===== config.mk =====
export PLATFORM = asap7
export DESIGN_NAME = wb_regfile
export DESIGN_NICKNAME = d
export VERILOG_FILES = /design/src/rtl/wb_regfile.sv
export SDC_FILE = /design/constraint.sdc
export NUM_CORES = 2
export LEC_CHECK = 0
export ABC_CLOCK_PERIOD_IN_PS = 490
export BUFFER_PORTS_ARGS = -buffer_cell BUFx2_ASAP7_75t_R
export CAP_MARGIN = 20
export CORE_ASPECT_RATIO = 0.75
export CORE_MARGIN = 1.5
export CORE_UTILIZATION = 55
export CORNER = TC
export DETAILED_ROUTE_END_ITERATION = 8
export GPL_TIMING_DRIVEN = 0
export PLACE_DENSITY = 0.74
export SETUP_SLACK_MARGIN = 30.0
export SYNTH_ARGS = -nofsm -noshare
export SYNTH_HDL_FRONTEND = slang
export SYNTH_SLANG_ARGS = --single-unit

===== constraint.sdc =====
# times in ps, capacitances in fF
create_clock -name clk -period 490 [get_ports clk]
set_input_delay 98 -clock clk [delete_from_list [all_inputs] [get_ports clk]]
set_output_delay 98 -clock clk [all_outputs]
set_load 2 [all_outputs]

===== src/rtl/wb_regfile.sv =====
// wb_regfile: writeback stage and 32x32-bit integer register file of the RV32I core.
//
// Selects the writeback value from the WB pipeline register, commits it to the
// architectural register file on the rising clock edge and counts committed writes.
//
// Ports:
//   clk            core clock, all state updates on the rising edge
//   reset          synchronous active-high reset (beats a concurrent write)
//   RegWEn_WB      register write enable from WB pipeline register
//   WBSel_WB       writeback select: 00 load data, 01 ALU result, 10 PC+4, 11 reserved
//   PCPlus4_WB     return address for JAL/JALR
//   rsW_WB         destination register index
//   Alu_out_WB     ALU result
//   Data_Load_WB   load data (already extended)
//   rs1_addr       read port 1 index
//   rs2_addr       read port 2 index
//   rs1_data       read port 1 data (combinational)
//   rs2_data       read port 2 data (combinational)
//   wb_data        selected writeback value (combinational, 0 for reserved select)
//   wb_commit      a write is committed at the next edge (combinational)
//   retire_count   registered count of committed writes, wraps silently
//
// Build option:
//   WB_BYPASS_EN   when defined, a read of the register being committed this cycle
//                  returns wb_data (write-through). When undefined, reads return
//                  stored contents only and no WB input reaches rs*_data.

module wb_regfile #(
  parameter logic [31:0] SP_RESET = 32'h0000_0000
) (
  input  logic        clk,
  input  logic        reset,
  input  logic        RegWEn_WB,
  input  logic [1:0]  WBSel_WB,
  input  logic [31:0] PCPlus4_WB,
  input  logic [4:0]  rsW_WB,
  input  logic [31:0] Alu_out_WB,
  input  logic [31:0] Data_Load_WB,
  input  logic [4:0]  rs1_addr,
  input  logic [4:0]  rs2_addr,
  output logic [31:0] rs1_data,
  output logic [31:0] rs2_data,
  output logic [31:0] wb_data,
  output logic        wb_commit,
  output logic [31:0] retire_count
);

  logic [31:0] regs_q [32];
  logic [31:0] retire_q;
  logic [31:0] retire_d;

  // Writeback value select; reserved encoding yields 0.
  always_comb begin
    wb_data = '0;
    case (WBSel_WB)
      2'b00:   wb_data = Data_Load_WB;
      2'b01:   wb_data = Alu_out_WB;
      2'b10:   wb_data = PCPlus4_WB;
      default: wb_data = '0;
    endcase
  end

  assign wb_commit = RegWEn_WB && (rsW_WB != 5'd0) && (WBSel_WB != 2'b11) && !reset;

  assign retire_d     = wb_commit ? retire_q + 32'd1 : retire_q;
  assign retire_count = retire_q;

  always_ff @(posedge clk) begin
    if (reset) begin
      for (int i = 0; i < 32; i++) begin
        regs_q[i] <= (i == 2) ? SP_RESET : 32'h0;
      end
      retire_q <= '0;
    end else begin
      if (wb_commit) begin
        regs_q[rsW_WB] <= wb_data;
      end
      retire_q <= retire_d;
    end
  end

  always_comb begin
    rs1_data = '0;
    if (rs1_addr != 5'd0) begin
      rs1_data = regs_q[rs1_addr];
`ifdef WB_BYPASS_EN
      if (wb_commit && (rs1_addr == rsW_WB)) begin
        rs1_data = wb_data;
      end
`endif
    end
  end

  always_comb begin
    rs2_data = '0;
    if (rs2_addr != 5'd0) begin
      rs2_data = regs_q[rs2_addr];
`ifdef WB_BYPASS_EN
      if (wb_commit && (rs2_addr == rsW_WB)) begin
        rs2_data = wb_data;
      end
`endif
    end
  end

endmodule


==> results by group <==
Synth
  – YS warnings: 1
  – Avg Synthesized Cell Area: around 0.12 sq um
  – Post-synth design cell area: between 800 and 900 sq um
  – Area contributors post-synth: DFFHQNx1 (34%), OAI21x1 (13%), OR3x1 (13%), OA211x2 (9.3%), NAND2x1 (7.1%)
  – Share of flip-flops with an asynchronous set or reset: 0%
  – Post-Syn Instances: ~7300
  – #FFs+latches synth: between 1000 and 1500
  – Seq/Total Area, Yosys: between 30% and 40%
  – Post-synthesis cell type count: between 40 and 50
  – Synth Flop Type: DFFHQNx1
  – Most frequent cell after synthesis: OR3x1
  – Most frequent cells after synthesis: OR3x1 (1282), DFFHQNx1 (1024), OAI21x1 (1012), NAND2x1 (719), BUFx2 (716)
  – Area leader, netlist: DFFHQNx1
  – Post-Syn Nets: approximately 7500
  – Post-synth top area share: 33.5%

Global route
  – Overflow after GRT: 0
  – Largest net degree at the start of global routing: 27
  – Vias in the first global route: roughly 70000
  – Total track usage: approximately 27%
  – First-pass GRT wire length: 57400 microns

Timing
  – Fmax: 1930 MHz
  – Final hold vios: 0
  – Fin crit period: 519 ps
  – Worst-margin pin slew: roughly 150 ps
  – Max Slew Vio Count: 0
  – Final setup vio count: between 50 and 60
  – RSZ-0062 raised after global routing: yes
  – Final clock skew: slightly above 8 ps
  – Final worst-path cycle share: 106%
  – Max_slew headroom: between 50% and 60%
  – Final worst slack: -28.8 ps
  – Setup TNS: -571 ps

Worst setup path
  – Worst-path cell chain: BUFx12f, BUFx12f, BUFx12f, BUFx12f, NAND2x1, OA211x2, OR4x2, AO22x2, AO221x1, BUFx3
  – CP Class: input pin to primary output
  – Reg2Reg Capture Point: retire_count[29]$_SDFFE_PP0P_
  – CP required: ~390 ps
  – RR Startpoint: retire_count[13]$_SDFFE_PP0P_
  – CP max stage delay: 60 ps
  – Reg2Reg Depth: 6
  – R2R Setup Slk: 172 ps
  – Cell repeated most along the worst path: BUFx12f
  – CP Data Arrival Time: around 420 ps
  – Max stage delay cell, worst path: OR4x2
  – Startpoint Class: input pin
  – Critical Path Fanout Max: 7
  – CP Capture Type: primary output

Run
  – Max_cap viols: 0

CTS
  – CTS Buf Count: 51
  – CTS max path bufs: 3
  – Sink Count: between 1000 and 1500
  – Clock latency at the later pin of the worst-skew pair: 102 ps
  – Worst-path clk slew: ~17 ps
  – # hold bufs at CTS: 0
  – CTS tree: built
  – H-Tree Depth: 2
  – CTS root buf: BUFx16f

Floorplan
  – Initial Utilization: a little under three fifths
  – Die height: about 38 microns
  – I/O pins: 245
  – Row cnt: between 100 and 150
  – Die span in x: 49.5 microns
  – Core footprint: 1600 sq um
  – Full die area: between 1500 and 2000 sq um

Routing
  – Wire length per cell: approximately 5.6 microns
  – Drt total wl: roughly 46000 microns
  – M4 WL: around 12000 microns
  – Detailed Route Iter0 Violations: roughly 4400
  – Via-to-Cell Ratio: 11.2
  – M3 wire length: between 15000 and 20000 microns
  – Detail Route Antenna Nets: 0
  – Via count: around 91000
  – DRT M2 WL: 11300 microns
  – TritonRoute pass-1 iters: 6
  – Residual DRC count: 0

Cells and area
  – N_diodes: 0
  – Final net count: 7935
  – Post-layout util: between 60% and 70%
  – Share of layout cells above drive strength 1: roughly a third
  – Area growth, synth to finish: 13.1%

Power
  – Power Total: about 0.0060 W
  – Worst vdd ir: slightly above 0.004 V
  – Power per cell area: between 5000 and 6000 nW/um^2
  – Pleak: ~980 nW

Run status
  – Outcome: finished, violations left
  – Failing checks: setup timing

Placed design
  – Routability cong.: roughly 0.92
  – Number of port buffers: about 230
  – Post-DP HPWL: approximately 34000 microns
  – Worst slack, placed: -77.2 ps

Worst hold path
  – Worst Hold Class: input pin to register
  – Min-Delay Path Depth: 3
  – Hold Path End: retire_count[4]$_SDFFE_PP0P_
  – Hold path start: reset
[state kept, by name (all words and copies together), names as in the netlist]
name	flops
regs_q	992
retire_count	32
[worst max path at each step]
stage	start	to	slack, ps	cells past startpoint
floorplan	rs1_addr[0]	rs1_data[18]	68	8
global placement	rs2_addr[0]	rs2_data[25]	-78	8
detailed placement	rs2_addr[0]	rs2_data[25]	-77	8
CTS	rs2_addr[0]	rs2_data[9]	-8	10
global route	rs2_addr[0]	rs2_data[9]	-15	10
finish	rs2_addr[0]	rs2_data[9]	-29	10
[layer usage]
layer  GRT usage, %  vias up  part of all wire [%]
M7            0.940        -                  0.77
M6             6.18      306                   4.7
M5             12.4     1475                   8.8
M4             28.3     4188                    26
M3             41.7    13900                    35
M2             51.9    44900                    25
M1                -    26700                     -
[worst max-delay path, delay by kind of cell]
kind	cells	cell delay (ps)
AOI/OAI and AO/OA	3	117
buffers and inverters	5	111
and+or+nand+nor	2	69
[layout by cell type, fill, tap and decap left out, types with 8 or more instances in the layout]
cell	Yosys	routed
AND2x2	318	313
AND2x4	8	14
AND3x1	98	86
AND3x2	1	12
AO21x1	330	329
AO221x1	70	68
AO22x1	14	9
AO32x1	31	31
AO33x2	11	11
AOI21x1	9	9
AOI221x1	49	49
AOI22x1	59	59
BUFx12f	0	146
BUFx2	716	614
BUFx24	0	51
BUFx3	88	250
BUFx4	1	9
BUFx4f	9	89
BUFx6f	6	146
DFFHQNx1	1024	1021
INVx1	528	520
NAND2x1	719	674
NAND2x2	1	46
NOR2x1	54	51
OA211x2	707	707
OA21x2	72	72
OAI21x1	1012	1012
OAI22x1	8	8
OR2x2	30	30
OR3x1	1282	1275
OR4x1	24	17
OR5x1	30	30
XNOR2x2	12	12
[report_power, final]
group	switching [W]	internal, W
Sequential	0.0000128	0.00249
Clock	0.000924	0.00123
Combinational	0.000818	0.000499
Total	0.00176	0.00422
[through the flow]
stage                     hold WS, ps  std cells  area, sq um
after global placement           62.5       7902          917
after global routing             44.9       8179         1010
final                            45.6       8179         1010
after CTS                        33.2       8116          992
after floorplan                  61.3       7347          891
after detailed placement         62.5       7902          917
[cell type report]
| type | count | area (sq um) |
|---|---|---|
| buffer | 823 | 91.0 |
| fill | 8312 | 598 |
| clock buffer | 80 | 26.9 |
| clock inverter | 12 | 1.81 |
| timing repair buffer | 417 | 45.3 |
| multi-input combinational | 4971 | 510 |
| inverter | 530 | 23.5 |
| sequential | 1024 | 299 |
| timing repair inverter | 1 | 0.0875 |
| tap | 321 | 9.36 |
[kinds of logic (layout without fill, tap and decap cells)]
kind of cell / count (synthesis) / after routing / synth area share (%)
buffers and inverters: 1353 / 1863 / 9.60
AOI/OAI and AO/OA: 2378 / 2378 / 31.0
xor gates and xnor gates: 19 / 19 / 0.354
DFF: 1024 / 1024 / 33.5
and+or+nand+nor: 2573 / 2574 / 25.5
[repair_timing]
item,in CTS,in global routing
pin swaps,191,154
gates cloned,33,14
endpoints found under the setup margin,96,95
setup buffers,89,49
endpoints found under the hold margin,0,0
resized for setup,999,182
Note: power is estimated with default switching activity, not from simulation.
